## src/rtl/lsu_pkg.sv

```systemverilog
`default_nettype none
// ============================================================================
// Module      : lsu_pkg
// Description : Shared encodings for the load/store unit: request opcodes,
//               FSM states and small opcode classification helpers.
// Revision    : 1.0 - initial release
// ============================================================================
package lsu_pkg;

  // Request opcodes; 101-111 are not defined and are answered with an error.
  typedef enum logic [2:0] {
    OP_LW  = 3'b000,
    OP_SW  = 3'b001,
    OP_LB  = 3'b010,
    OP_LBU = 3'b011,
    OP_SB  = 3'b100
  } op_e;

  // Transaction FSM states.
  typedef enum logic [2:0] {
    ST_IDLE = 3'd0,
    ST_RD   = 3'd1,
    ST_CAP  = 3'd2,
    ST_WR   = 3'd3,
    ST_RESP = 3'd4
  } state_e;

  // True for any opcode the unit knows how to execute.
  function automatic logic op_is_legal(input logic [2:0] op);
    return (op <= 3'(OP_SB));
  endfunction

  // Word accesses must start on an even byte address.
  function automatic logic op_is_word(input logic [2:0] op);
    return (op == 3'(OP_LW)) || (op == 3'(OP_SW));
  endfunction

endpackage
`default_nettype wire

```

## src/rtl/lsu_byte_lane.sv

```systemverilog
`default_nettype none
// ============================================================================
// Module      : lsu_byte_lane
// Description : Combinational byte lane helper. Extracts the addressed byte
//               of a RAM word (sign- and zero-extended) and builds the word
//               with that byte replaced for sub-word stores.
// Revision    : 1.0 - initial release
// ============================================================================
module lsu_byte_lane #(
  parameter int DWIDTH = 16
) (
  input  logic [DWIDTH-1:0] word_i,
  input  logic              lane_i,
  input  logic [7:0]        byte_i,
  output logic [DWIDTH-1:0] lb_o,
  output logic [DWIDTH-1:0] lbu_o,
  output logic [DWIDTH-1:0] merged_o
);

  logic [7:0] w_sel;

  // Select the addressed lane, extend it, and splice the store byte in.
  always_comb begin
    w_sel    = lane_i ? word_i[15:8] : word_i[7:0];
    lb_o     = {{(DWIDTH-8){w_sel[7]}}, w_sel};
    lbu_o    = {{(DWIDTH-8){1'b0}}, w_sel};
    merged_o = word_i;
    if (lane_i) begin
      merged_o[15:8] = byte_i;
    end else begin
      merged_o[7:0]  = byte_i;
    end
  end

endmodule
`default_nettype wire

```

## src/rtl/lsu.sv

```systemverilog
`default_nettype none
// ============================================================================
// Module      : lsu
// Description : Single-outstanding load/store unit in front of a synchronous
//               RAM. Supports word and byte loads/stores; byte stores are a
//               read-modify-write of the containing word.
// Revision    : 1.0 - initial release
// ============================================================================
module lsu
  import lsu_pkg::*;
#(
  parameter int AWIDTH = 8,
  parameter int DWIDTH = 16
) (
  input  logic              clk,
  input  logic              rst,
  input  logic              i_req_valid,
  output logic              o_req_ready,
  input  logic [2:0]        i_req_op,
  input  logic [AWIDTH:0]   i_req_addr,
  input  logic [DWIDTH-1:0] i_req_wdata,
  input  logic [3:0]        i_req_tag,
  output logic              o_resp_valid,
  input  logic              i_resp_ready,
  output logic [DWIDTH-1:0] o_resp_data,
  output logic [3:0]        o_resp_tag,
  output logic              o_resp_err,
  output logic              o_ram_rd,
  output logic              o_ram_wr,
  output logic [AWIDTH-1:0] o_ram_raddr,
  output logic [AWIDTH-1:0] o_ram_waddr,
  output logic [DWIDTH-1:0] o_ram_wdata,
  input  logic [DWIDTH-1:0] i_ram_rdata
);

  state_e            state_q;
  logic [2:0]        op_q;
  logic [AWIDTH:0]   addr_q;
  logic [DWIDTH-1:0] wdata_q;
  logic              resp_valid_q;
  logic [DWIDTH-1:0] resp_data_q;
  logic [3:0]        resp_tag_q;
  logic              resp_err_q;

  logic [DWIDTH-1:0] w_lb;
  logic [DWIDTH-1:0] w_lbu;
  logic [DWIDTH-1:0] w_merged;

  lsu_byte_lane #(
    .DWIDTH (DWIDTH)
  ) u_byte_lane (
    .word_i   (i_ram_rdata),
    .lane_i   (addr_q[0]),
    .byte_i   (wdata_q[7:0]),
    .lb_o     (w_lb),
    .lbu_o    (w_lbu),
    .merged_o (w_merged)
  );

  // Transaction FSM with registered response fields.
  always_ff @(posedge clk) begin
    if (rst) begin
      state_q      <= ST_IDLE;
      op_q         <= '0;
      addr_q       <= '0;
      wdata_q      <= '0;
      resp_valid_q <= 1'b0;
      resp_data_q  <= '0;
      resp_tag_q   <= '0;
      resp_err_q   <= 1'b0;
    end else begin
      case (state_q)
        ST_IDLE: begin
          if (i_req_valid) begin
            op_q       <= i_req_op;
            addr_q     <= i_req_addr;
            wdata_q    <= i_req_wdata;
            resp_tag_q <= i_req_tag;
            if (!op_is_legal(i_req_op) || (op_is_word(i_req_op) && i_req_addr[0])) begin
              // Rejected without touching the RAM.
              state_q      <= ST_RESP;
              resp_valid_q <= 1'b1;
              resp_data_q  <= '0;
              resp_err_q   <= 1'b1;
            end else if (i_req_op == 3'(OP_SW)) begin
              state_q <= ST_WR;
            end else begin
              state_q <= ST_RD;
            end
          end
        end
        ST_RD: begin
          state_q <= ST_CAP;
        end
        ST_CAP: begin
          case (op_q)
            3'(OP_SB): begin
              wdata_q <= w_merged;
              state_q <= ST_WR;
            end
            3'(OP_LW), 3'(OP_LB), 3'(OP_LBU): begin
              state_q      <= ST_RESP;
              resp_valid_q <= 1'b1;
              resp_err_q   <= 1'b0;
              resp_data_q  <= (op_q == 3'(OP_LW)) ? i_ram_rdata :
                              (op_q == 3'(OP_LB)) ? w_lb : w_lbu;
            end
            default: begin
              state_q      <= ST_RESP;
              resp_valid_q <= 1'b1;
              resp_err_q   <= 1'b1;
              resp_data_q  <= '0;
            end
          endcase
        end
        ST_WR: begin
          state_q      <= ST_RESP;
          resp_valid_q <= 1'b1;
          resp_err_q   <= 1'b0;
          resp_data_q  <= '0;
        end
        ST_RESP: begin
          if (i_resp_ready) begin
            state_q      <= ST_IDLE;
            resp_valid_q <= 1'b0;
          end
        end
        default: begin
          state_q      <= ST_IDLE;
          resp_valid_q <= 1'b0;
        end
      endcase
    end
  end

  // Handshake and RAM strobes come from the state register only; reset masks them at once.
  always_comb begin
    o_req_ready = !rst && (state_q == ST_IDLE);
    o_ram_rd    = !rst && (state_q == ST_RD);
    o_ram_wr    = !rst && (state_q == ST_WR);
    o_ram_raddr = addr_q[AWIDTH:1];
    o_ram_waddr = addr_q[AWIDTH:1];
    o_ram_wdata = wdata_q;
  end

  assign o_resp_valid = resp_valid_q;
  assign o_resp_data  = resp_data_q;
  assign o_resp_tag   = resp_tag_q;
  assign o_resp_err   = resp_err_q;

endmodule
`default_nettype wire

```

## config.mk

```make
export PLATFORM = ihp-sg13g2
export DESIGN_NAME = lsu
export DESIGN_NICKNAME = d
export VERILOG_FILES = /design/src/rtl/lsu_pkg.sv /design/src/rtl/lsu_byte_lane.sv /design/src/rtl/lsu.sv
export SDC_FILE = /design/constraint.sdc
export NUM_CORES = 1
export LEC_CHECK = 0
export BUFFER_PORTS_ARGS = -buffer_cell sg13g2_buf_4
export CAP_MARGIN = 20
export CORE_MARGIN = 20
export CORE_UTILIZATION = 53
export DETAILED_ROUTE_END_ITERATION = 10
export HOLD_SLACK_MARGIN = 0.06
export PLACE_DENSITY = 0.83
export SYNTH_ARGS = -nofsm -noshare
export SYNTH_HDL_FRONTEND = slang
export SYNTH_SLANG_ARGS = --single-unit
```

## constraint.sdc

```tcl
create_clock -name clk -period 2.7 [get_ports clk]
set_clock_uncertainty 0.1 [all_clocks]
set_input_delay 0.54 -clock clk [delete_from_list [all_inputs] [get_ports clk]]
set_output_delay 0.54 -clock clk [all_outputs]
set_load 0.05 [all_outputs]
```

* After elaboration in Yosys (flattened, before gate mapping) *
Cells that the tools add are included.

word-level totals
  flip-flop bits (word level) = 53
  output and inout port bits = 57
  input bits = 52

operators by class
  reduce and logical (&&, ||, !) cells = 20
  muxes and demuxes = 25
  bitwise logic cells = 1
  equality and inequality tests = 14
  order comparisons = 1

operator list
  kind                                                 count
  two-way mux 16 bit                                   6
  one-hot mux 16 bit (2 select lines)                  2
  one-hot mux 16 bit (3 select lines)                  1
  two-way mux 8 bit                                    3
  one-hot mux 3 bit (5 select lines)                   1
  equality test 3 x 2 -> 1 bit, second input constant  4
  two-way mux 3 bit                                    4
  inequality test 2 bit, second input constant         6
  logical NOT 3 bit                                    3
  AND reduction 4 bit                                  2
  equality test 3 x 1 -> 1 bit, second input constant  2
  equality test 3 bit, second input constant           2
  one-hot mux 1 bit (5 select lines)                   1
  AND reduction 5 bit                                  1
  logical AND 1 bit                                    4
  two-way mux 1 bit                                    4
  AND reduction 2 bit                                  2
  <= comparator 3 bit, second input constant           1
  one-hot mux 1 bit (3 select lines)                   1
  AND reduction 3 bit                                  1
  nonzero test 3 bit                                   1
  OR reduction 3 bit                                   1
  logical NOT 1 bit                                    2
  logical OR 1 bit                                     2
  4 further kinds                                      4

* Longest topological paths before layout *
Gate-level depths: netlist (run 1).

  depth in word-level cells = 7
  mapped depth = 8
  depth with buffers taken out = 5

* Cells and area by module *
A second synthesis (run 1) with hierarchy kept.

second synthesis, totals
  cells, all modules = 405
  area, all modules = 6,297.7 µm²

by module, submodules not included
  module         area each (µm²)  cells an instance  times used
  lsu            5,537.5          353                1
  lsu_byte_lane  760.2            52                 1

* Least setup slack after synthesis (run 1) *
No wires, ideal clock.

  kind = input to output
  from = input rst
  to = output o_ram_rd
  slack = 0.757 ns
  path buffers = 2
  stages = 3
  arrival = 1.303 ns
  cells stage by stage = buf_1 > buf_1 > nor3_1

between the ends
  longest elaborated chain between the ends = 2

ends and longest elaborated chain
  what               line        source
  from (decl)        lsu.sv:16   input logic rst,
  logical NOT 1 bit  lsu.sv:139  o_ram_rd = !rst && (state_q == ST_RD);
  logical AND 1 bit  lsu.sv:139
  to (decl)          lsu.sv:28   output logic o_ram_rd,

Every way passes these cells.

* Final worst setup path (run 1) *
  from = input rst
  to = output o_req_ready

between the ends
  longest elaborated chain between the ends = 2

ends and longest elaborated chain
  what               line        source
  logical NOT 1 bit  lsu.sv:138  o_req_ready = !rst && (state_q == ST_IDLE);
  logical AND 1 bit  lsu.sv:138
  to (decl)          lsu.sv:18   output logic o_req_ready,

Every way passes these cells.

==> results.yml, run 1 <==
power:
  p_leak_nw: 186.4
  p_sw_mw: 0.4405
  comb_power_share: 0.221
  powerDensity_nw_per_um2: 261.0
  switching_share: 0.2347
  p_int_mw: 1.436
  ir_worst_vdd_mv: 2.001
  seqPwrFrac: 0.621
  p_clk_frac: 0.158
setup_path:
  cpPeakStageDelay_ns: 0.15
  r2r_cells: 7
  end_kind: "output pin"
  crit_path_start_kind: "input port"
  path_max_fanout: 8
  crit_arrival_ns: 1.12
  crit_type: "in -> out"
  regToRegStartpoint: "state_q[2]"
  crit_path_cell_trace: "buf_4 > buf_1 > buf_1 > nor2b_1 > buf_4"
  rrSetupSlack_ns: 1.05
  slowest_stage: "buf_1"
  reg2reg_to: "o_resp_data[4]"
  required_ns: 2.06
grt:
  gr-total-overflow: 0
  grt_pass1_vias: 2717
  grtUsageTotal: 0.08394
  grt_antenna_before_repair: 0
  grt_max_degree: 9
  grt_pass1_wl_um: 18270
clock_tree:
  clk_pin_slew_ns: 0.05
  cts.sinks: 53
  cts_tree: "done"
  cts_root_buffer: "buf_4"
  h-tree-depth: 3
  hold_buffers: 0
  clk_latency_ns: 0.23
  clockBufferDepth: 2
  numCtsBuffers: 9
  cts_resized: 0
  post-cts-setup-buffer-count: 0
timing:
  finalSetupViolations: 0
  fmax_mhz: 569.7
  worstMarginPinSlew_ns: 0.3190
  fin_worst_hold_slack_ns: 0.1990
  min_period_ns: 1.755
  rsz0062_at_grt: "no"
  slew-limit-headroom: 0.8728
  finalHoldViolations: 0
  tns_ns: 0
  period_share: 0.6501
  worst_slack_ns: 0.9448
  drv_fanout: 0
  slew_viol_final: 0
final_layout:
  num_antenna_cells: 0
  nets: 525
  layout_common_cells: "buf_4, dfrbpq_1, tiehi, nand2_1, a21oi_1"
  syn_to_final_growth_pct: 37.64
  fillerInstances: 415
  final_common_cell: "buf_4"
  drive_gt1_frac: 0.2616
synthesis:
  syn_area_per_cell_sq_um: 16.97
  synthCells: 308
  syn_area_sq_um: 5225
  synth.yosys.seq_area_share: 0.4969
  ys_types: 28
  synth_top_area_cell: "dfrbpq_1"
  yosys.area.top_type_share: 0.4969
  synth_warnings: 1
  ys_ff_latch: 53
  synth.area.top_cells: "dfrbpq_1, mux2_1, nand2_1"
min_path:
  holdPathStages: 2
  hold_path_end: "o_ram_wdata[12]"
  hp-class: "reg -> reg"
  hp-start: "o_ram_wdata[12]"
floorplanning:
  nWellTaps: 0
  dieArea_sq_um: 19400
  die_x_um: 139.3
  initial_core_util: 0.5592
  coreArea_sq_um: 9344
  rows: 25
  ios: 109
  die_y_um: 139.3
routing:
  vias: 2489
  drt_iter0_drc: 161
  drtPass1Iterations: 4
  wire_per_inst_um: 24.16
  antenna_left: 0
  drt-vias-per-instance: 5.251
  wirelength_um: 11450
  drc: 0
flow_run:
  cap_violations: 0
status:
  outcome: "finished clean"
place:
  hpwl_um: 9559
  dpl_worst_slack_ns: 0.8082
  port_buffers: 108
  gp_congestion: 0.5193
## power groups by stage
stage               sequential, mW  clock [mW]  combinational, mW
detailed placement            1.18           0              0.417
CTS                           1.17       0.305              0.418
finish                        1.17       0.296              0.415
floorplan                     1.25           0              0.195
global route                  1.17       0.329              0.449
global placement              1.18           0              0.411
## layout make-up
cell class | count | area (sq um) | share of cell area
tie cells | 53 | 384.7 | 0.05348
multi-input cells | 222 | 2319 | 0.3224
clock buffers | 9 | 130.6 | 0.01816
flip-flops and latches | 53 | 2596 | 0.3610
clock inverters | 3 | 16.33 | 0.002270
inverters | 6 | 32.66 | 0.004541
repair buffers | 128 | 1713 | 0.2381
## stage by stage
stage	power [mW]	utilization	cell area [sq um]	cells
2_1_floorplan	1.446	-	5603	360
3_3_place_gp	1.591	0.7540	7045	462
3_5_place_dp	1.598	0.7540	7045	462
4_1_cts	1.889	0.7697	7192	474
5_1_grt	1.948	0.7697	7192	474
6_report	1.877	0.7697	7192	474
## cell usage after synthesis
cell      number
inv_1          6
and3_1         1
nor2_1        25
a22oi_1        1
a21oi_1       37
nand3b_1       3
buf_1         19
buf_2          1
tiehi          1
mux2_1        33
nor3_1        13
buf_4          2
and2_1         8
nand2_1       51
and4_1         2
nand2b_1       4
or2_1          2
nor4_1         1
nor2b_2        1
nand3_1        1
nor2b_1       12
o21ai_1        3
a221oi_1       2
a21oi_2        1
dfrbpq_1      53
a21o_1        16
buf_8          4
nor3_2         5
## registers in the layout (all words and copies together) (netlist names)
| signal | count |
|---|---|
| o_resp_valid | 1 |
| op_q | 3 |
| o_resp_tag | 4 |
| addr_q | 9 |
| o_ram_wdata | 16 |
| o_resp_data | 16 |
| state_q | 3 |
| o_resp_err | 1 |
## worst max path at each step
stage / from / to / slack [ns] / depth (start not counted)
after floorplan: rst / o_ram_rd / 0.76 / 3
after global placement: i_req_valid / o_resp_data[2] / 0.85 / 8
after detailed placement: i_req_valid / o_resp_data[9] / 0.81 / 8
after CTS: rst / o_req_ready / 0.94 / 5
after global routing: rst / o_req_ready / 0.86 / 5
final: rst / o_req_ready / 0.94 / 5
## logic make-up (layout without fill, tap and decap cells)
family / after synthesis / in the layout / synth area share
simple gates: 129 / 129 / 0.2104
compound gates: 60 / 60 / 0.1187
flops: 53 / 53 / 0.4969
mux: 33 / 33 / 0.1146
buf+inv: 32 / 146 / 0.05799
other cells: 1 / 53 / 0.001389
## metal layers
metal / global-route usage / vias up / routed length, um
Metal4: 0.001443 / 0 / 194
Metal1: - / 1352 / -
Metal5: 0 / - / 0
Metal3: 0.1319 / 32 / 5111
Metal2: 0.2126 / 1105 / 6145
## critical path: cells and delay by family
family	cells	cell delay (ns)
simple gates	1	0.08
buf+inv	4	0.49
No activity file was read; power rests on OpenSTA's default activity.
==> run 2, diff against run 1 <==
Settings changed: CORE_UTILIZATION 53 to 47, PLACE_DENSITY 0.83 to 0.78.
Clock period 2.7 ns to 1.6 ns, I/O delays scaled along.
==> run 2 against run 1 <==
  * First-iteration DRC count decreased by 32%
  * Core utilization down 9.6 points
  * Die area is 9.0% higher
  * Largest power group unchanged
  * Final area is 0.53% higher
==> results.yml, run 2 (synthesis results as in run 1) <==
status:
  outcome: "finished clean"
floorplanning:
  nWellTaps: 0
  ios: 109
  initial_core_util: 0.4871
  rows: 27
  coreArea_sq_um: 10730
  die_y_um: 145.4
  dieArea_sq_um: 21150
  die_x_um: 145.4
routing:
  drt-vias-per-instance: 5.263
  wire_per_inst_um: 24.18
  metal2_length_um: 6462
  antenna_left: 0
  drtPass1Iterations: 4
  wirelength_um: 11580
  drt_iter0_drc: 109
  vias: 2521
  wl_metal3_um: 4896
  drc: 0
  wl_metal4_um: 223
power:
  power.total_mw: 3.171
  powerDensity_nw_per_um2: 438.6
  p_leak_nw: 264.9
  ir_worst_vdd_mv: 7.785
final_layout:
  nets: 530
  syn_to_final_growth_pct: 38.37
  final_common_cell: "buf_4"
  drive_gt1_frac: 0.2610
  fillerInstances: 545
  utilization: 0.6739
  num_antenna_cells: 0
  layout_common_cells: "buf_4, dfrbpq_1, tiehi, nand2_1, a21oi_1"
timing:
  tns_ns: 0
  min_period_ns: 1.474
  fmax_mhz: 678.5
  slew_viol_final: 0
  finalSetupViolations: 0
  drv_fanout: 0
  finalHoldViolations: 0
  worstMarginPinSlew_ns: 0.3035
  rsz0062_at_grt: "no"
  period_share: 0.9212
  slew-limit-headroom: 0.8789
setup_path:
  critPathCapture: "o_resp_data[5]"
  rrSetupSlack_ns: 0.13
  crit_arrival_ns: 1.49
  reg2reg_to: "o_resp_data[5]"
  end_kind: "register"
  required_ns: 1.61
  regToRegStartpoint: "state_q[1]"
  r2r_cells: 6
  path_max_fanout: 7
  startpoint: "state_q[1]"
  crit_type: "reg -> reg"
  crit_path_start_kind: "register"
grt:
  grt_pass1_wl_um: 18030
  grt_antenna_before_repair: 0
  grt_max_degree: 9
  grt_pass1_vias: 2677
  gr-total-overflow: 0
  grtUsageTotal: 0.07592
clock_tree:
  numCtsBuffers: 9
  cts_root_buffer: "buf_4"
  h-tree-depth: 3
  cts_tree: "done"
  clk_pin_slew_ns: 0.05
  hold_buffers: 0
  cts_resized: 0
  cts.sinks: 53
  clockBufferDepth: 2
  clk_latency_ns: 0.23
  post-cts-setup-buffer-count: 0
place:
  gp_congestion: 0.5157
  port_buffers: 108
  hpwl_um: 9923
min_path:
  holdPathStages: 3
  hp-class: "in -> reg"
flow_run:
  cap_violations: 0
[run 2: report_power, final]
group	switching, mW	internal (mW)
Clock	0.280	0.213
Sequential	0.0525	1.91
Combinational	0.407	0.304
Total	0.739	2.43
[run 2: metal layers]
| layer | vias up | GRT usage | share of wire |
|---|---|---|---|
| Metal5 | - | 0 | 0 |
| Metal4 | 0 | 0 | 0.019 |
| Metal3 | 33 | 0.1123 | 0.42 |
| Metal2 | 1123 | 0.2027 | 0.56 |
| Metal1 | 1365 | - | - |
[run 2: cell type report]
cell class / count / area [sq um] / area share
clock buffers: 9 / 130.6 / 0.01807
repair buffers: 133 / 1751 / 0.2422
flip-flops and latches: 53 / 2596 / 0.3591
inverters: 6 / 32.66 / 0.004517
clock inverters: 3 / 16.33 / 0.002258
tie cells: 53 / 384.7 / 0.05320
multi-input cells: 222 / 2319 / 0.3207
[run 2: through the flow]
stage	cell area, sq um	setup slack, ns	std cells	hold slack, ns
2_1_floorplan	5603	0.09699	360	0.2293
3_3_place_gp	7083	0.1442	467	0.1857
3_5_place_dp	7083	0.1210	467	0.1906
4_1_cts	7230	0.1273	479	0.1445
5_1_grt	7230	0.01046	479	0.1224
6_report	7230	0.1261	479	0.1570
[run 2: worst min-delay path by stage]
| stage | to | from | slack (ns) |
|---|---|---|---|
| 6_report | o_resp_tag[2] | i_req_tag[2] | 0.16 |
| 4_1_cts | addr_q[3] | i_req_addr[3] | 0.14 |
| 3_3_place_gp | o_ram_wdata[14] | o_ram_wdata[14] | 0.19 |
| 5_1_grt | addr_q[3] | i_req_addr[3] | 0.12 |
| 3_5_place_dp | o_ram_wdata[8] | o_ram_wdata[8] | 0.19 |
| 2_1_floorplan | op_q[0] | op_q[0] | 0.23 |
[run 2: worst max-delay path, stage by stage (launching register included)]
cell and delay, ns:
dfrbpq_1 0.25, nor2b_2 0.15, and4_1 0.26, nor3_2 0.10, a21oi_2 0.17, buf_1 0.19
a21o_1 0.14
==> run 3, diff against run 2 <==
Settings changed: GPL_TIMING_DRIVEN set to 0.
==> run 3 against run 2 <==
  * Count of clock-buffer cells in the layout unchanged
  * Register-to-register slack worse by 0.06 ns
  * Non-clock buffer count up 20
  * Final cell count up 4.2%
  * Critical endpoint is now o_resp_data[3]
  * Highest routed layer unchanged
==> results.yml, run 3 (synthesis results as in run 1) <==
routing:
  vias: 2601
  drc: 0
  drtPass1Iterations: 4
  wire_per_inst_um: 25.32
  antenna_left: 0
  wirelength_um: 12640
  drt_iter0_drc: 155
  drt-vias-per-instance: 5.212
timing:
  slew-limit-headroom: 0.8775
  finalSetupViolations: 0
  slew_viol_final: 0
  finalHoldViolations: 0
  period_share: 0.9590
  fmax_mhz: 651.7
  fin_worst_hold_slack_ns: 0.1480
  tns_ns: 0
  min_period_ns: 1.534
  worstMarginPinSlew_ns: 0.3071
  drv_fanout: 0
setup_path:
  crit_arrival_ns: 1.55
  cp.depth: 7
  slowest_stage: "dfrbpq_1"
  cp_num_buf_inv: 2
  crit_type: "reg -> reg"
  crit_path_start_kind: "register"
  path_max_fanout: 8
  path_delay_family: "buffers and inverters"
  path_common_cell: "buf_1"
  r2r_cells: 7
  end_kind: "register"
  required_ns: 1.62
  crit_path_cell_trace: "nor3_2 > buf_1 > nand2b_1 > buf_1 > mux2_1 > and2_1 > a21o_1"
  cpPeakStageDelay_ns: 0.25
final_layout:
  layout_common_cells: "buf_4, tiehi, dfrbpq_1, nand2_1, a21oi_1"
  final_common_cell: "buf_4"
  syn_to_final_growth_pct: 43.47
  final_cells: 499
  num_antenna_cells: 0
  drive_gt1_frac: 0.2846
  nets: 550
place:
  port_buffers: 107
  placedCellCount: 481
  hpwl_um: 10310
  gp_congestion: 0.5111
min_path:
  hp-class: "in -> reg"
  holdPathStages: 3
grt:
  top_usage_layer: "Metal2"
  grt_antenna_before_repair: 0
  grt_max_degree: 9
  grtUsageTotal: 0.08235
  use_metal4: 0
  grtUsagemetal2: 0.2214
  gr-total-overflow: 0
  use_metal3: 0.1207
  grt_pass1_wl_um: 19430
  grt_pass1_vias: 2792
power:
  powerDensity_nw_per_um2: 432.4
  switching_share: 0.2384
  p_int_mw: 2.469
  power.total_mw: 3.242
  seqPwrFrac: 0.605
  p_leak_nw: 255.6
  ir_worst_vdd_mv: 4.475
  comb_power_share: 0.240
  p_sw_mw: 0.7729
  p_clk_frac: 0.155
clock_tree:
  clk_pin_slew_ns: 0.05
  cts.sinks: 53
  clockBufferDepth: 2
  cts_tree: "done"
  h-tree-depth: 3
  numCtsBuffers: 9
  clk_latency_ns: 0.24
  cts_root_buffer: "buf_4"
floorplanning:
  initial_core_util: 0.4871
  ios: 109
  nWellTaps: 0
  die_y_um: 145.4
  dieArea_sq_um: 21150
  rows: 27
  die_x_um: 145.4
  coreArea_sq_um: 10730
flow_run:
  cap_violations: 0
status:
  outcome: "finished clean"
## run 3: changes by cell type in the layout (fill, tap and decap cells not counted)
| cell | before | now |
|---|---|---|
| nor3_2 | 5 | 6 |
| nand2_1 | 51 | 49 |
| nor2b_2 | 1 | 2 |
| buf_8 | 0 | 4 |
| nor3_1 | 13 | 12 |
| buf_2 | 1 | 5 |
| nand2_2 | 0 | 2 |
| buf_4 | 117 | 121 |
| dfrbpq_2 | 0 | 1 |
| nor2b_1 | 12 | 11 |
| dfrbpq_1 | 53 | 52 |
| buf_1 | 24 | 32 |
## run 3: tightest hold or removal path, delay by kind of cell
kind | cells | cell delay, ns
simple gates | 1 | 0.03
compound gates | 1 | 0.05
buf+inv | 1 | 0.06
## run 3: routing by layer
layer	vias to the layer above	wire (um)
Metal1	1409	-
Metal2	1158	7209
Metal3	34	5273
Metal4	0	152
Metal5	-	0
## run 3: timing repair
item / CTS / global route
gates resized for setup: 5 / 10
pin swaps: 3 / 4
setup buffers: 4 / 2
setup endpoints to repair: 28 / 39
hold buffers: 0 / 0
## run 3: area by class of cell
| class | count | area, sq um |
|---|---|---|
| repair buffers | 127 | 1727 |
| plain buffers | 26 | 270.3 |
| multi-input cells | 222 | 2337 |
| fillers | 531 | 3231 |
| tie cells | 53 | 384.7 |
| inverters | 6 | 32.66 |
| clock buffers | 9 | 130.6 |
| clock inverters | 3 | 16.33 |
| flip-flops and latches | 53 | 2598 |
## run 3: worst paths after layout
kind              startpoint              end  slack [ns]
max                  op_q[2]   o_resp_data[3]        0.07
min             i_req_tag[3]    o_resp_tag[3]        0.15
max reg2reg          op_q[2]   o_resp_data[3]        0.07
min reg2reg  o_ram_wdata[13]  o_ram_wdata[13]        0.20
## run 3: per-stage QoR
stage	setup slack, ns	utilization	cell area, sq um
2_1_floorplan	0.09699	-	5603
3_3_place_gp	0.03187	0.6670	7156
3_5_place_dp	-0.3558	0.6765	7258
4_1_cts	0.01088	0.6942	7448
5_1_grt	-0.003766	0.6988	7497
6_report	0.06555	0.6988	7497
## run 3: power groups by stage
stage | registers (mW) | logic (mW) | clock network [mW]
after floorplan | 2.11 | 0.330 | 0
after global placement | 1.98 | 0.726 | 0
after detailed placement | 1.99 | 0.753 | 0
after CTS | 1.96 | 0.767 | 0.516
after global routing | 1.97 | 0.835 | 0.565
final | 1.96 | 0.778 | 0.501
